--- config.mk ---
export PLATFORM = asap7
export DESIGN_NAME = uart_program_loader
export DESIGN_NICKNAME = d
export VERILOG_FILES = /design/src/rtl/uart_program_loader_pkg.sv /design/src/rtl/uart_program_loader_rx_byte.sv /design/src/rtl/uart_program_loader.sv
export SDC_FILE = /design/constraint.sdc
export NUM_CORES = 1
export LEC_CHECK = 0
export BUFFER_PORTS_ARGS = -buffer_cell BUFx2_ASAP7_75t_R
export CORE_MARGIN = 2.5
export CORE_UTILIZATION = 60
export CORNER = BC
export CTS_CLUSTER_DIAMETER = 20
export DETAILED_ROUTE_END_ITERATION = 8
export GPL_ROUTABILITY_DRIVEN = 0
export HOLD_SLACK_MARGIN = 12.0
export PLACE_DENSITY = 0.81
export SYNTH_ARGS = -nofsm -noshare
export SYNTH_HDL_FRONTEND = slang
export SYNTH_SLANG_ARGS = --single-unit
--- constraint.sdc ---
# times in ps, capacitances in fF
create_clock -name clock -period 450 [get_ports clock]
set_input_delay 45 -clock clock [delete_from_list [all_inputs] [get_ports clock]]
set_output_delay 45 -clock clock [all_outputs]
set_load 2 [all_outputs]
--- src/rtl/uart_program_loader_pkg.sv ---
// Shared constants and state encodings for the UART program loader and its byte receiver.
package uart_program_loader_pkg;

    // 25 MHz system clock, 115200 baud
    localparam int unsigned DEFAULT_CLKS_PER_BIT = 217;
    localparam logic [7:0]  DEFAULT_HDR_BYTE     = 8'hA5;

    localparam logic [1:0] ERR_NONE     = 2'd0;
    localparam logic [1:0] ERR_FRAMING  = 2'd1;
    localparam logic [1:0] ERR_LENGTH   = 2'd2;
    localparam logic [1:0] ERR_CHECKSUM = 2'd3;

    typedef enum logic [2:0] {
        ST_IDLE,
        ST_WAIT_HDR,
        ST_LEN_HI,
        ST_LEN_LO,
        ST_DATA,
        ST_CKSUM,
        ST_DONE,
        ST_ERROR
    } loader_state_t;

    typedef enum logic [1:0] {
        RX_IDLE,
        RX_START,
        RX_DATA,
        RX_STOP
    } rx_state_t;

endpackage

--- src/rtl/uart_program_loader_rx_byte.sv ---
// 8N1 byte receiver working on an already-synchronised rx line; samples at bit centres.
module uart_rx_byte
    import uart_program_loader_pkg::*;
#(
    parameter int unsigned CLKS_PER_BIT = DEFAULT_CLKS_PER_BIT
) (
    input  logic       clock,
    input  logic       reset,
    input  logic       rx_sync,
    output logic       rx_valid,
    output logic [7:0] rx_byte,
    output logic       ferr
);

    localparam int unsigned     CNT_W     = $clog2(CLKS_PER_BIT);
    localparam logic [CNT_W-1:0] HALF_LAST = CNT_W'(CLKS_PER_BIT / 2 - 1);
    localparam logic [CNT_W-1:0] FULL_LAST = CNT_W'(CLKS_PER_BIT - 1);

    rx_state_t        state;
    logic [CNT_W-1:0] baud_cnt;
    logic [2:0]       bit_idx;
    logic [7:0]       shift;
    logic             rx_prev;

    always_ff @(posedge clock) begin
        if (reset) begin
            state    <= RX_IDLE;
            baud_cnt <= '0;
            bit_idx  <= '0;
            shift    <= '0;
            rx_prev  <= 1'b1;
            rx_valid <= 1'b0;
            rx_byte  <= '0;
            ferr     <= 1'b0;
        end else begin
            rx_prev  <= rx_sync;
            rx_valid <= 1'b0;
            ferr     <= 1'b0;
            case (state)
                RX_IDLE: begin
                    baud_cnt <= '0;
                    if (rx_prev && !rx_sync) begin
                        state <= RX_START;
                    end
                end
                // Half a bit into the start bit the line must still be low, else it was a glitch
                RX_START: begin
                    if (baud_cnt == HALF_LAST) begin
                        baud_cnt <= '0;
                        bit_idx  <= '0;
                        state    <= rx_sync ? RX_IDLE : RX_DATA;
                    end else begin
                        baud_cnt <= baud_cnt + CNT_W'(1);
                    end
                end
                RX_DATA: begin
                    if (baud_cnt == FULL_LAST) begin
                        baud_cnt <= '0;
                        shift    <= {rx_sync, shift[7:1]};
                        bit_idx  <= bit_idx + 3'd1;
                        if (bit_idx == 3'd7) begin
                            state <= RX_STOP;
                        end
                    end else begin
                        baud_cnt <= baud_cnt + CNT_W'(1);
                    end
                end
                RX_STOP: begin
                    if (baud_cnt == FULL_LAST) begin
                        baud_cnt <= '0;
                        rx_valid <= 1'b1;
                        rx_byte  <= shift;
                        ferr     <= !rx_sync;
                        state    <= RX_IDLE;
                    end else begin
                        baud_cnt <= baud_cnt + CNT_W'(1);
                    end
                end
                default: state <= RX_IDLE;
            endcase
        end
    end

endmodule

--- src/rtl/uart_program_loader.sv ---
// Receives a framed program image over UART and writes it word-by-word into instruction memory,
// holding the processor in reset while the load is in progress.
module uart_program_loader
    import uart_program_loader_pkg::*;
#(
    parameter int unsigned CLKS_PER_BIT = DEFAULT_CLKS_PER_BIT,
    parameter int unsigned ADDR_W       = 10,
    parameter logic [7:0]  HDR_BYTE     = DEFAULT_HDR_BYTE
) (
    input  logic              clock,
    input  logic              reset,
    input  logic              arm,
    input  logic              rx,
    output logic              imem_we,
    output logic [ADDR_W-1:0] imem_addr,
    output logic [31:0]       imem_wdata,
    output logic              hold_cpu,
    output logic              busy,
    output logic              done,
    output logic              error,
    output logic [1:0]        err_code
);

    localparam int unsigned CAPACITY = 1 << ADDR_W;

    logic              rx_meta;
    logic              rx_sync;
    logic              arm_prev;
    logic              arm_rise;
    logic              rx_valid;
    logic              ferr;
    logic [7:0]        rx_byte;
    loader_state_t     state;
    logic [7:0]        len_hi;
    logic [7:0]        cksum;
    logic [ADDR_W-1:0] word_cnt;
    logic [ADDR_W-1:0] last_word;
    logic [23:0]       word_shift;
    logic [1:0]        byte_idx;
    logic [15:0]       len_full;

    assign arm_rise = arm & ~arm_prev;
    assign len_full = {len_hi, rx_byte};

    always_ff @(posedge clock) begin
        if (reset) begin
            rx_meta <= 1'b1;
            rx_sync <= 1'b1;
        end else begin
            rx_meta <= rx;
            rx_sync <= rx_meta;
        end
    end

    uart_rx_byte #(
        .CLKS_PER_BIT(CLKS_PER_BIT)
    ) u_rx (
        .clock   (clock),
        .reset   (reset),
        .rx_sync (rx_sync),
        .rx_valid(rx_valid),
        .rx_byte (rx_byte),
        .ferr    (ferr)
    );

    // Framing FSM; a framing error anywhere past the header aborts before any partial word is written
    always_ff @(posedge clock) begin
        if (reset) begin
            state      <= ST_IDLE;
            arm_prev   <= 1'b0;
            imem_we    <= 1'b0;
            imem_addr  <= '0;
            imem_wdata <= '0;
            hold_cpu   <= 1'b0;
            busy       <= 1'b0;
            done       <= 1'b0;
            error      <= 1'b0;
            err_code   <= ERR_NONE;
            len_hi     <= '0;
            cksum      <= '0;
            word_cnt   <= '0;
            last_word  <= '0;
            word_shift <= '0;
            byte_idx   <= '0;
        end else begin
            arm_prev <= arm;
            imem_we  <= 1'b0;
            case (state)
                ST_IDLE, ST_DONE, ST_ERROR: begin
                    if (arm_rise) begin
                        state    <= ST_WAIT_HDR;
                        hold_cpu <= 1'b1;
                        busy     <= 1'b1;
                        done     <= 1'b0;
                        error    <= 1'b0;
                        err_code <= ERR_NONE;
                        word_cnt <= '0;
                        cksum    <= '0;
                        byte_idx <= '0;
                    end
                end
                ST_WAIT_HDR: begin
                    if (rx_valid && rx_byte == HDR_BYTE) begin
                        state <= ST_LEN_HI;
                    end
                end
                ST_LEN_HI: begin
                    if (rx_valid) begin
                        if (ferr) begin
                            state <= ST_ERROR; error <= 1'b1; err_code <= ERR_FRAMING;
                            hold_cpu <= 1'b0; busy <= 1'b0;
                        end else begin
                            len_hi <= rx_byte;
                            cksum  <= cksum + rx_byte;
                            state  <= ST_LEN_LO;
                        end
                    end
                end
                ST_LEN_LO: begin
                    if (rx_valid) begin
                        if (ferr) begin
                            state <= ST_ERROR; error <= 1'b1; err_code <= ERR_FRAMING;
                            hold_cpu <= 1'b0; busy <= 1'b0;
                        end else if (32'(len_full) > CAPACITY) begin
                            state <= ST_ERROR; error <= 1'b1; err_code <= ERR_LENGTH;
                            hold_cpu <= 1'b0; busy <= 1'b0;
                        end else begin
                            cksum     <= cksum + rx_byte;
                            last_word <= ADDR_W'(len_full - 16'd1);
                            state     <= (len_full == 16'd0) ? ST_CKSUM : ST_DATA;
                        end
                    end
                end
                ST_DATA: begin
                    if (rx_valid) begin
                        if (ferr) begin
                            state <= ST_ERROR; error <= 1'b1; err_code <= ERR_FRAMING;
                            hold_cpu <= 1'b0; busy <= 1'b0;
                        end else begin
                            cksum    <= cksum + rx_byte;
                            byte_idx <= byte_idx + 2'd1;
                            if (byte_idx == 2'd3) begin
                                imem_we    <= 1'b1;
                                imem_wdata <= {word_shift, rx_byte};
                                imem_addr  <= word_cnt;
                                word_cnt   <= word_cnt + ADDR_W'(1);
                                if (word_cnt == last_word) begin
                                    state <= ST_CKSUM;
                                end
                            end else begin
                                word_shift <= {word_shift[15:0], rx_byte};
                            end
                        end
                    end
                end
                ST_CKSUM: begin
                    if (rx_valid) begin
                        hold_cpu <= 1'b0;
                        busy     <= 1'b0;
                        if (ferr) begin
                            state <= ST_ERROR; error <= 1'b1; err_code <= ERR_FRAMING;
                        end else if (rx_byte == cksum) begin
                            state <= ST_DONE; done <= 1'b1;
                        end else begin
                            state <= ST_ERROR; error <= 1'b1; err_code <= ERR_CHECKSUM;
                        end
                    end
                end
                default: state <= ST_IDLE;
            endcase
        end
    end

endmodule

# ---- After elaboration in Yosys (flattened, before gate mapping)
# Index checks and enable logic that the tools add are counted.
# W data, S select, Z words.
dict set report totals {
  input_bits 4
  rom_bits 0
  wordCells 192
  n_memories 0
  latchBits 0
  ram_bits 0
  out_inout_bits 49
  regBits 148
}
dict set report op_classes {
  n_lt_le_gt_ge 1
  n_mux 78
  shift 0
  n_bitwise 9
  addsub 6
  eq_ne 41
  n_div 0
  n_reduce_logical 32
  n_mul 0
}
# op n
set op_table {}
lappend op_table {{$mux W8} 8}
lappend op_table {{$pmux W8 S3} 2}
lappend op_table {{$mux W10} 4}
lappend op_table {{$mux W2} 19}
lappend op_table {{$mux W3} 12}
lappend op_table {{$mux W1} 24}
lappend op_table {{$ne A2 B1 Y1 const B} 11}
lappend op_table {{$pmux W10 S2} 1}
lappend op_table {{$ne A2 B2 Y1 const B} 9}
lappend op_table {{$pmux W3 S6} 1}
lappend op_table {{$eq A8 B8 Y1 const B} 2}
lappend op_table {{$gt A16 B11 Y1 const B} 1}
lappend op_table {{$logic_not A16 Y1} 1}
lappend op_table {{$pmux W2 S4} 2}
lappend op_table {{$reduce_and A4 Y1} 4}
lappend op_table {{$reduce_and A8 Y1} 2}
lappend op_table {{$eq A3 B3 Y1 const B} 5}
lappend op_table {{$reduce_and A5 Y1} 3}
lappend op_table {{$reduce_and A7 Y1} 2}
lappend op_table {{$ne A3 B2 Y1 const B} 4}
lappend op_table {{$add A10 B1 Y10 const B} 1}
lappend op_table {{$eq A10 B10 Y1} 1}
lappend op_table {{$sub A10 B1 Y10 const B} 1}
lappend op_table {{$add A8 B1 Y8 const B} 1}
lappend op_table {{27 further kinds} 46}

# ---- Logic depth before layout (Yosys ltp)
# Gate-level depths: netlist (run 1).
dict set report logic_depth {
  word_depth 6
  mapped_depth 10
}

# ---- Modules after synthesis
# Synthesis (run 1) repeated with hierarchy kept, for this count alone.
dict set report hier_totals {
  hier_cells 826
  area_unflattened_um2 106.376
}
# module area_each_um2 cells_each instances
set by_module_without_submodules {}
lappend by_module_without_submodules {uart_program_loader 85.512 670 1}
lappend by_module_without_submodules {uart_rx_byte 20.864 156 1}

# ---- Worst setup path after synthesis (run 1)
# OpenSTA, ideal clock, no wires.
dict set report synth_path {
  path_kind {register to register}
  from {register u_rx.rx_byte[0]}
  to {register cksum[6]}
  setup_ps 11.1
  slack_ps 213.2
  t_arrival_ps 225.7
  path_stages_with_launch 11
  period_less_slack_ps 236.8
  n_path_buf 1
  cell_sequence {DFFHQNx1 BUFx3 OR2x2 INVx1 FAx1 MAJx2 MAJx2 MAJx2 OA21x2 AND4x1 OR5x1}
}
dict set report synth_via {
  elab_chain_cells 5
  word_cells_on_any_way 10
}
# element line_no
set synth_lines {}
lappend synth_lines {{from (decl)} uart_program_loader_rx_byte.sv:11} ;# output logic [7:0] rx_byte,
lappend synth_lines {{from (signal assigned)} uart_program_loader_rx_byte.sv:72} ;# rx_byte <= shift;
lappend synth_lines {{$add A8 B8 Y8} {uart_program_loader.sv:114, uart_program_loader.sv:128, uart_program_loader.sv:140}}
lappend synth_lines {{$mux W8} uart_program_loader.sv:124} ;# end else if (32'(len_full) > CAPACITY) begin
lappend synth_lines {{$mux W8} uart_program_loader.sv:121} ;# if (ferr) begin
lappend synth_lines {{$mux W8} uart_program_loader.sv:120} ;# if (rx_valid) begin
lappend synth_lines {{$pmux W8 S3} uart_program_loader.sv:88} ;# case (state)
lappend synth_lines {{to (signal assigned)} uart_program_loader.sv:114} ;# cksum <= cksum + rx_byte;
lappend synth_lines {{to (signal assigned)} uart_program_loader.sv:128} ;# cksum <= cksum + rx_byte;
lappend synth_lines {{to (signal assigned)} uart_program_loader.sv:140} ;# cksum <= cksum + rx_byte;
lappend synth_lines {{to (decl)} uart_program_loader.sv:35} ;# logic [7:0] cksum;
# Parallel ways exist; a longest one is shown, timed or not. The select of a mux whose other input is x is not followed.
# A chain may end at the register's enable or synchronous reset.

# ---- Final worst setup path (run 1)
dict set report layout_path {
  from {register state[1]}
  to {register word_shift[1]}
}
dict set report layout_via {
  elab_chain_cells 2
}
# element line_no
set layout_lines {}
lappend layout_lines {{from (decl)} uart_program_loader.sv:33} ;# loader_state_t state;
lappend layout_lines {{from (signal assigned)} uart_program_loader.sv:130} ;# state <= (len_full == 16'd0) ? ST_CKSUM : ST_DATA;
lappend layout_lines {{$eq A3 B3 Y1} uart_program_loader.sv:88}
lappend layout_lines {{$reduce_and A4 Y1 (no source line)} --}
lappend layout_lines {{to (signal assigned)} uart_program_loader.sv:151} ;# word_shift <= {word_shift[15:0], rx_byte};
lappend layout_lines {{to (decl)} uart_program_loader.sv:38} ;# logic [23:0] word_shift;
# No other way between the ends.

==> impl_results.md, run 1 <==
* Adder-Cell Fraction of Synth Area at 0.00687
* Core Footprint at roughly 170 µm²
* Max Transition Viols Final at 0
* Maximum VDD drop at a little over 3 mV
* Post-cts sizing count at 0
* Kind of critical path: reg2reg
* Fillers at ~830
* DR pass1 iterations at 6
* HP Class: in2reg
* P_leak at 76.8 nW
* Post-Route Hold Slack at 19.0 ps
* Mean Syn Cell Area at 0.128 µm²
* Most Used Layer, Global Route: M2
* Simple-gate share of the synthesized area at 0.245
* Post-synth cell types at 36
* Setup Skew at 4.07 ps
* M3 WL at 985 µm
* GRT overflow at 0
* Post-DP HPWL at 1390 µm
* Final min period at 316 ps
* M3 usage at 0.140
* Die Footprint at 335 µm²
* Biggest cell delay along the critical path at between 70 and 80 ps
* Slew @ Worst Pin at 152 ps
* Slowest CP cell: DFFHQNx1
* DR WL/cell at 2.03 µm
* Initial DRC Count at 262
* Area grow syn2layout at 7.29%
* Post-CTS Setup Bufs at 0
* Sink Count at roughly 150
* IO Port Bufs at 52
* Synth Warn # at 1
* Status: finished clean
* Wl on M2 at 764 µm
* Main combinational cell family by area after synthesis: simple AND/OR/NAND/NOR gates
* Vias in the first global route at between 6000 and 7000
* First-pass GRT wire length at 3140 µm
* CTS Buffer Depth at 2
* Worst-path fanout max at 31
* Synth Flop Type: DFFHQNx1
* Post-synthesis compound-gate area fraction at 0.202
* Hold_buf cts at 5
* Final Cycle Share at 0.702
* Fmax at 3160 MHz
* CTS Buf Count at 17
* Cells after synthesis at just over 800
* Most common cell after layout, fill and taps aside: DFFHQNx1
* M2 GRT Util at 0.159
* Clk pin slew, worst setup/hold paths at between 10 and 15 ps
* R2R cell count at 5
* Worst Path Arrival at around 370 ps
* CP Launch Type: register
* Reg2Reg Capture Point: word_shift[1]
* Final wirelength at approximately 1900 µm
* Antenna viol nets, final at 0
* Residual DRC at 0
* Cell Pwr Density at between 10000 and 15000 nW/µm²
* Worst-path cell chain: NAND2x1 > OR4x1 > BUFx3 > NOR2x1 > OA211x2
* Fin nets at 849
* Worst-Skew Late Latency at 63 ps
* M4 routed WL at about 140 µm
* Fraction of registers with async set or reset after synthesis at 0
* Setup TNS at 0 ps
* WP data required at 503 ps
* Die height at 18.3 µm
* IO Count at 53
* H-tree depth at 4
* Final-report hold violation count at 0
* Clock Root Buffer: BUFx4
* CTS tree: done
* Die width at 18.3 µm
* Worst Setup End Kind: register
* Hold Crit Start: reset
* FP Rows at 48
* Largest net degree at the start of global routing at 85
* M4 GRT Util at 0.0194
* Worst r2r src: state[1]
* Xor/xnor cell area share of the yosys netlist at 0.0423
* Share of cells above drive strength 1 at 0.340
* Commonest non-fill, non-tap cells in the layout: DFFHQNx1, INVx1, OA211x2, NAND2x1, OR3x1
* # setup viols final at 0
* Via count at 7240
* Max capacitance violation total at 0
* Net Count, Synth at 835
* Register area share after synthesis at 0.407
* Hold Path Sink: u_rx.bit_idx[0]
* RSZ-0062 raised after global routing: false
* Post-Syn Area at 106 µm²
* Vias per inst at 7.61
* Initial Util at 0.619
* Ant diodes at 0
* GR Util All Layers at 0.0691
* Flops & latches, synth at 148
* Reg2reg setup slack at 134 ps
* Slew HR at 0.524
* Worst hold stages at 3
==> cell type report <==
class / instances / area [µm²] / area share
multi-input combinational: 498 / 52.6 / 0.462
sequential: 148 / 43.2 / 0.379
inverter: 120 / 5.26 / 0.0462
clock buffer: 23 / 4.69 / 0.0412
timing repair buffer: 59 / 4.39 / 0.0385
tap: 96 / 2.80 / 0.0246
clock inverter: 8 / 0.933 / 0.00819
==> layer usage <==
layer	part of all wire	vias to the layer above
M1	-	2868
M2	0.40	3880
M3	0.51	432
M4	0.073	60
M5	0.019	0
M6	0	0
M7	0	-
==> worst max-delay path: cells and delay by family (launching register included) <==
family,cells,cell delay [ps]
simple gates,3,141
buf+inv,1,44
compound gates,1,34
flops,1,70
==> registers in the layout (all words and copies together) (netlist names), 2 cells and up <==
signal and flops:
imem_wdata 32, word_shift 24, imem_addr 10, last_word 10, word_cnt 10, cksum 8, len_hi 8, u_rx.baud_cnt 8
u_rx.rx_byte 8, u_rx.shift 8, state 3, u_rx.bit_idx 3, byte_idx 2, err_code 2, u_rx.state 2
==> where the power goes <==
part | internal [mW] | switching, mW
combinational | 0.0754 | 0.104
clock | 0.304 | 0.206
sequential | 0.514 | 0.0145
==> per-stage QoR <==
stage          setup WS [ps]  instances  instance area (µm²)  utilization  power, mW
2_1_floorplan            213        830                  106            -      0.711
3_3_place_gp             150        916                  108        0.629      0.717
3_5_place_dp             144        916                  108        0.629      0.721
4_1_cts                  147        952                  114        0.664       1.22
5_1_grt                  128        952                  114        0.664       1.24
6_report                 134        952                  114        0.664       1.22
==> cells by family after synthesis <==
kind of cell | count (synthesis)
XOR/XNOR | 28
flip-flops | 148
adder cells (fa/ha/maj) | 5
AO/OA/AOI/OAI | 183
AND/OR/NAND/NOR | 282
buffers and inverters | 184
==> cells in the mapped netlist, types with 6 or more instances <==
cell type | count | area share
AND2x2 | 20 | 0.016
AND5x1 | 6 | 0.0066
OAI21x1 | 11 | 0.012
XOR2x2 | 14 | 0.021
INVx1 | 120 | 0.049
OR3x1 | 61 | 0.050
NAND2x1 | 81 | 0.067
OR5x1 | 7 | 0.0077
OA21x2 | 21 | 0.020
AO221x1 | 7 | 0.0096
BUFx2 | 53 | 0.036
OR4x1 | 15 | 0.014
AO21x1 | 16 | 0.013
AOI21x1 | 10 | 0.011
AND3x1 | 36 | 0.030
NOR2x1 | 18 | 0.015
AND4x1 | 14 | 0.013
XNOR2x2 | 14 | 0.021
OR2x2 | 16 | 0.013
OA211x2 | 106 | 0.12
DFFHQNx1 | 148 | 0.41
==> how the worst max path moves through the flow <==
| stage | startpoint | to | cells after the start |
|---|---|---|---|
| 2_1_floorplan | u_rx.rx_byte[0] | cksum[6] | 10 |
| 3_3_place_gp | state[1] | word_shift[21] | 5 |
| 3_5_place_dp | state[1] | word_shift[6] | 5 |
| 4_1_cts | state[1] | word_shift[20] | 5 |
| 5_1_grt | state[1] | word_shift[6] | 5 |
| 6_report | state[1] | word_shift[1] | 5 |
Note: power is estimated with default switching activity, not from simulation.
==> run 2, diff against run 1 <==
==> constraint.sdc (replaced) <==
# times in ps, capacitances in fF
create_clock -name clock -period 330 [get_ports clock]
set_input_delay 33 -clock clock [delete_from_list [all_inputs] [get_ports clock]]
set_output_delay 33 -clock clock [all_outputs]
set_load 2 [all_outputs]
==> impl_results.md, run 2 (synthesis gave the netlist of run 1 again) <==
* Die Footprint at 335 µm² (unchanged)
* Worst Setup End Kind: register (unchanged)
* Hold Crit Start: reset (unchanged)
* Post-DP HPWL at 1460 µm (was 1390 µm)
* CP Launch Type: register (unchanged)
* Fmax at 3690 MHz (was 3160 MHz)
* R2R cell count at 6 (was 5)
* Worst-Skew Late Latency at 66 ps (was 63 ps)
* Worst-path fanout max at 21 (was 31)
* Initial DRC Count at 216 (was 262)
* Kind of critical path: reg2reg (unchanged)
* IO Count at 53 (unchanged)
* Vias per inst at 7.57 (was 7.61)
* Final wirelength at 2010 µm (was 1930 µm)
* DR pass1 iterations at 4 (was 6)
* First-pass GRT wire length at 3210 µm (was 3140 µm)
* H-tree depth at 4 (unchanged)
* Final-report hold violation count at 0 (unchanged)
* Final Cycle Share at 0.820 (was 0.702)
* CTS tree: done (unchanged)
* Slew @ Worst Pin at 111 ps (was 152 ps)
* Die width at 18.3 µm (unchanged)
* Hold Path Sink: u_rx.bit_idx[2] (was u_rx.bit_idx[0])
* Placed cell count at 927 (was 916)
* WP data required at 381 ps (was 503 ps)
* Reg2reg setup slack at 59 ps (was 134 ps)
* Reg2Reg Capture Point: imem_addr[0] (was word_shift[1])
* IO Port Bufs at 52 (unchanged)
* Fillers at 850 (was 828)
* Post-CTS Setup Bufs at 0 (unchanged)
* RSZ-0062 raised after global routing: false (unchanged)
* CTS Buffer Depth at 2 (unchanged)
* Die height at 18.3 µm (unchanged)
* Initial Util at 0.619 (unchanged)
* Maximum VDD drop at 5.20 mV (was 3.09 mV)
* Residual DRC at 0 (unchanged)
* Largest net degree at the start of global routing at 42 (was 85)
* HP Class: in2reg (unchanged)
* Final min period at 271 ps (was 316 ps)
* Max Transition Viols Final at 0 (unchanged)
* Vias in the first global route at 6645 (was 6448)
* Antenna viol nets, final at 0 (unchanged)
* Commonest non-fill, non-tap cells in the layout: DFFHQNx1, INVx1, OA211x2, NAND2x1, BUFx2 (was DFFHQNx1, INVx1, OA211x2, NAND2x1, OR3x1)
* Worst r2r src: state[1] (unchanged)
* Ant diodes at 0 (unchanged)
* DR WL/cell at 2.08 µm (was 2.03 µm)
* Sink Count at 148 (unchanged)
* Clock Root Buffer: BUFx4 (unchanged)
* Largest Register: imem_wdata (unchanged)
* Layout Cells excl Fill at 967 (was 952)
* Max reg flops at 32 (unchanged)
* Core Footprint at 171 µm² (unchanged)
* Clk pin slew, worst setup/hold paths at 13 ps (was 12 ps)
* P_leak at 78.9 nW (was 76.8 nW)
* Worst Path Arrival at 322 ps (was 369 ps)
* GR Util All Layers at 0.0707 (was 0.0691)
* Top Registers: imem_wdata: 32 flops, word_shift: 24 flops (unchanged)
* Worst hold stages at 4 (was 3)
* CTS Buf Count at 17 (unchanged)
* GRT overflow at 0 (unchanged)
* Most common cell after layout, fill and taps aside: DFFHQNx1 (unchanged)
* Share of cells above drive strength 1 at 0.351 (was 0.340)
* Max capacitance violation total at 0 (unchanged)
* Via count at 7321 (was 7240)
* FP Rows at 48 (unchanged)
* Fin nets at 864 (was 849)
* Setup Skew at 8.70 ps (was 4.07 ps)
* # setup viols final at 0 (unchanged)
* Cell Pwr Density at 14800 nW/µm² (was 10700 nW/µm²)
* Status: finished clean (unchanged)
* Setup TNS at 0 ps (unchanged)
* Slew HR at 0.652 (was 0.524)
* Area grow syn2layout at 8.70% (was 7.29%)
-- run 2: layer usage --
| layer | GRT usage | routed length (µm) | share of wire | up-vias |
|---|---|---|---|---|
| M7 | 0 | 0 | 0 | - |
| M6 | 0 | 0 | 0 | 0 |
| M5 | 0.0137 | 37 | 0.018 | 0 |
| M4 | 0.0207 | 148 | 0.073 | 60 |
| M3 | 0.151 | 1060 | 0.52 | 402 |
| M2 | 0.155 | 771 | 0.38 | 3961 |
| M1 | - | - | - | 2898 |
-- run 2: layout make-up --
type                            instances  area, µm²  area share
Multi-Input combinational cell        498       52.6       0.456
Sequential cell                       148       43.2       0.374
Timing Repair Buffer                   74       5.64      0.0489
Inverter                              120       5.26      0.0456
Clock buffer                           25       5.25      0.0455
Tap cell                               96       2.80      0.0243
Clock inverter                          6      0.612     0.00531
-- run 2: critical path, stage by stage (launching register included) --
cell      delay (ps)
DFFHQNx1          70
NAND2x1           20
OR4x1             45
OR2x2             47
BUFx3             37
AO21x1            22
AOI21x1            9
-- run 2: worst max-delay path by stage --
stage	from	to	slack, ps	depth (start not counted)
after global routing	state[1]	imem_addr[0]	55	6
final	state[1]	imem_addr[0]	59	6
after detailed placement	state[1]	imem_wdata[29]	65	6
after global placement	state[1]	imem_wdata[25]	70	6
after floorplan	u_rx.rx_byte[0]	cksum[6]	93	10
after CTS	state[1]	imem_addr[0]	64	6
-- run 2: stage by stage --
step                       util  hold slack, ps  worst slack [ps]  cell area (µm²)  power (mW)
after floorplan               -            30.4              93.2              106       0.970
after CTS                 0.673            18.7              63.6              115        1.71
after detailed placement  0.635            31.0              64.7              109       0.982
after global routing      0.673            15.6              54.6              115        1.74
final                     0.673            18.0              59.3              115        1.71
after global placement    0.635            30.7              70.0              109       0.977
-- run 2: repair_timing --
action                                 4_1_cts  5_1_grt
endpoints found under the hold margin        8        0
hold buffers                                 9        0
gates resized for setup                      0        0
-- run 2: where the power goes --
group / internal (mW) / leakage, nW / total, mW / switching [mW]
clock: 0.461 / 5.51 / 0.744 / 0.283
combinational: 0.104 / 49.1 / 0.245 / 0.141
sequential: 0.700 / 24.3 / 0.720 / 0.0197
==> run 3, diff against run 2 <==
--- a/config.mk
+++ b/config.mk
@@ -7,13 +7,13 @@
 export LEC_CHECK = 0
 export BUFFER_PORTS_ARGS = -buffer_cell BUFx2_ASAP7_75t_R
 export CORE_MARGIN = 2.5
-export CORE_UTILIZATION = 60
+export CORE_UTILIZATION = 55
 export CORNER = BC
 export CTS_CLUSTER_DIAMETER = 20
 export DETAILED_ROUTE_END_ITERATION = 8
 export GPL_ROUTABILITY_DRIVEN = 0
 export HOLD_SLACK_MARGIN = 12.0
-export PLACE_DENSITY = 0.81
+export PLACE_DENSITY = 0.78
 export SYNTH_ARGS = -nofsm -noshare
 export SYNTH_HDL_FRONTEND = slang
 export SYNTH_SLANG_ARGS = --single-unit
==> constraint.sdc (replaced) <==
# times in ps, capacitances in fF
create_clock -name clock -period 230 [get_ports clock]
set_input_delay 23 -clock clock [delete_from_list [all_inputs] [get_ports clock]]
set_output_delay 23 -clock clock [all_outputs]
set_load 2 [all_outputs]
==> impl_results.md, run 3 (synthesis gave the netlist of run 1 again) <==
* Status: finished clean (unchanged)
* Initial Util at 0.569 (was 0.619)
* FP Rows at 50 (was 48)
* Clock Root Buffer: BUFx4 (unchanged)
* Vias per inst at 7.40 (was 7.57)
* Power after layout at 2.48 mW (was 1.71 mW)
* Via count at 7524 (was 7321)
* Kind of critical path: reg2reg (unchanged)
* Ant diodes at 0 (unchanged)
* CTS tree: done (unchanged)
* Fin util at 0.644 (was 0.673)
* Initial DRC Count at 219 (was 216)
* RSZ-0062 raised after global routing: false (unchanged)
* Sink Count at 148 (unchanged)
* Footprint of the multi-input gates at 52.6 µm² (unchanged)
* Worst-Skew Late Latency at 62 ps (was 66 ps)
* Max reg flops at 32 (unchanged)
* Antenna viol nets, final at 0 (unchanged)
* GRT overflow at 0 (unchanged)
* DR WL/cell at 2.08 µm (about the same)
* Worst Path Arrival at 278 ps (was 322 ps)
* Fmax at 4450 MHz (was 3690 MHz)
* DR pass1 iterations at 4 (unchanged)
* CP startpoint: u_rx.rx_byte[0] (was state[1])
* M4 routed WL at 175 µm (was 148 µm)
* IO Port Bufs at 52 (unchanged)
* Slew @ Worst Pin at 60.1 ps (was 111 ps)
* Share of cells above drive strength 1 at 0.385 (was 0.351)
* Register Area at 43.2 µm² (unchanged)
* Hold Crit Start: reset (unchanged)
* WP data required at 283 ps (was 381 ps)
* Top delay family on crit path: simple AND/OR/NAND/NOR gates (unchanged)
* CTS Buf Count at 17 (unchanged)
* Area grow syn2layout at 13.2% (was 8.70%)
* Max capacitance violation total at 0 (unchanged)
* Most common cell after layout, fill and taps aside: DFFHQNx1 (unchanged)
* Wl on M2 at 781 µm (was 771 µm)
* Setup Skew at 3.73 ps (was 8.70 ps)
* R2R cell count at 8 (was 6)
* Worst r2r src: u_rx.rx_byte[0] (was state[1])
* Final wirelength at 2110 µm (was 2010 µm)
* Worst hold stages at 5 (was 4)
* Max Transition Viols Final at 0 (unchanged)
* Clk pin slew, worst setup/hold paths at 12 ps (was 13 ps)
* Levels on crit path at 8 (was 6)
* Cell Pwr Density at 20700 nW/µm² (was 14800 nW/µm²)
* Fin nets at 910 (was 864)
* IO Count at 53 (unchanged)
* Commonest non-fill, non-tap cells in the layout: DFFHQNx1, INVx1, OA211x2, NAND2x1, BUFx2 (unchanged)
* Fillers at 911 (was 850)
* Slew HR at 0.812 (was 0.652)
* Final Cycle Share at 0.976 (was 0.820)
* Final min period at 225 ps (was 271 ps)
* Maximum VDD drop at 7.08 mV (was 5.20 mV)
* First-pass GRT wire length at 3410 µm (was 3210 µm)
* Worst-path cell chain: BUFx3 > AND4x1 > AO32x1 > AO21x1 > AND4x2 > BUFx6f > AND5x1 > OR5x1 (was NAND2x1 > OR4x1 > OR2x2 > BUFx3 > AO21x1 > AOI21x1)
* Die width at 18.9 µm (was 18.3 µm)
* GR Util All Layers at 0.0710 (was 0.0707)
* Slowest CP cell: DFFHQNx1 (unchanged)
* Core Footprint at 187 µm² (was 171 µm²)
* Worst-path fanout max at 13 (was 21)
* Worst path bufs/invs at 2 (was 1)
* P_leak at 85.4 nW (was 78.9 nW)
* HP Class: in2reg (unchanged)
* Biggest cell delay along the critical path at 42 ps (was 70 ps)
* Setup TNS at 0 ps (unchanged)
* Die height at 18.9 µm (was 18.3 µm)
* Vias in the first global route at 6988 (was 6645)
* Post-CTS Setup Bufs at 0 (unchanged)
* Residual DRC at 0 (unchanged)
* Die Footprint at 357 µm² (was 335 µm²)
* Post-DP HPWL at 1550 µm (was 1460 µm)
* M3 WL at 1110 µm (was 1060 µm)
* Largest net degree at the start of global routing at 52 (was 42)
* CTS Buffer Depth at 2 (unchanged)
* # setup viols final at 0 (unchanged)
* Worst Setup End Kind: register (unchanged)
* Largest Register: imem_wdata (unchanged)
* Final-report hold violation count at 0 (unchanged)
* H-tree depth at 4 (unchanged)
* Top Registers: imem_wdata: 32 flops, word_shift: 24 flops (unchanged)
* CP Launch Type: register (unchanged)
==> run 3: layout make-up <==
class	instances	area share
Timing Repair Buffer	120	0.0828
Clock inverter	6	0.00825
Inverter	120	0.0439
Clock buffer	25	0.0434
Multi-Input combinational cell	498	0.438
Sequential cell	148	0.359
Tap cell	100	0.0243
==> run 3: where the power goes <==
group	internal [mW]	switching (mW)	leakage, nW	total, mW
sequential	1.00	0.0172	24.3	1.02
clock	0.649	0.407	5.42	1.06
combinational	0.182	0.224	55.6	0.407
==> run 3: stage by stage <==
stage	area [µm²]	hold WS, ps	setup slack, ps	std cells
3_5_place_dp	113	31.4	2.05	976
2_1_floorplan	106	26.0	-6.84	830
3_3_place_gp	113	30.6	3.96	976
4_1_cts	120	13.5	6.74	1017
6_report	120	14.8	5.48	1017
5_1_grt	120	13.8	0.436	1017
==> run 3: timing repair <==
item	4_1_cts	5_1_grt
hold buffers	10	0
endpoints found under the hold margin	10	0
setup endpoints to repair	0	1
gates resized for setup	0	1
==> run 3: per-layer routing <==
layer  vias up  GRT usage  part of all wire
M7           -          0                 0
M6           0          0                 0
M5           0     0.0166             0.020
M4          61     0.0197             0.083
M3         415      0.153              0.53
M2        4058      0.152              0.37
M1        2990          -                 -
==> run 3: path summary, 6_finish.rpt <==
| path | end | slack, ps |
|---|---|---|
| min | u_rx.bit_idx[0] | 15 |
| max | cksum[6] | 5 |
| max reg2reg | cksum[6] | 5 |
| min reg2reg | rx_sync | 31 |
==> run 3: worst register-to-register path, stage delays in order, from the launching register on <==
cell and delay (ps):
DFFHQNx1 42, BUFx3 16, AND4x1 25, AO32x1 23, AO21x1 15, AND4x2 30
BUFx6f 19, AND5x1 32, OR5x1 15
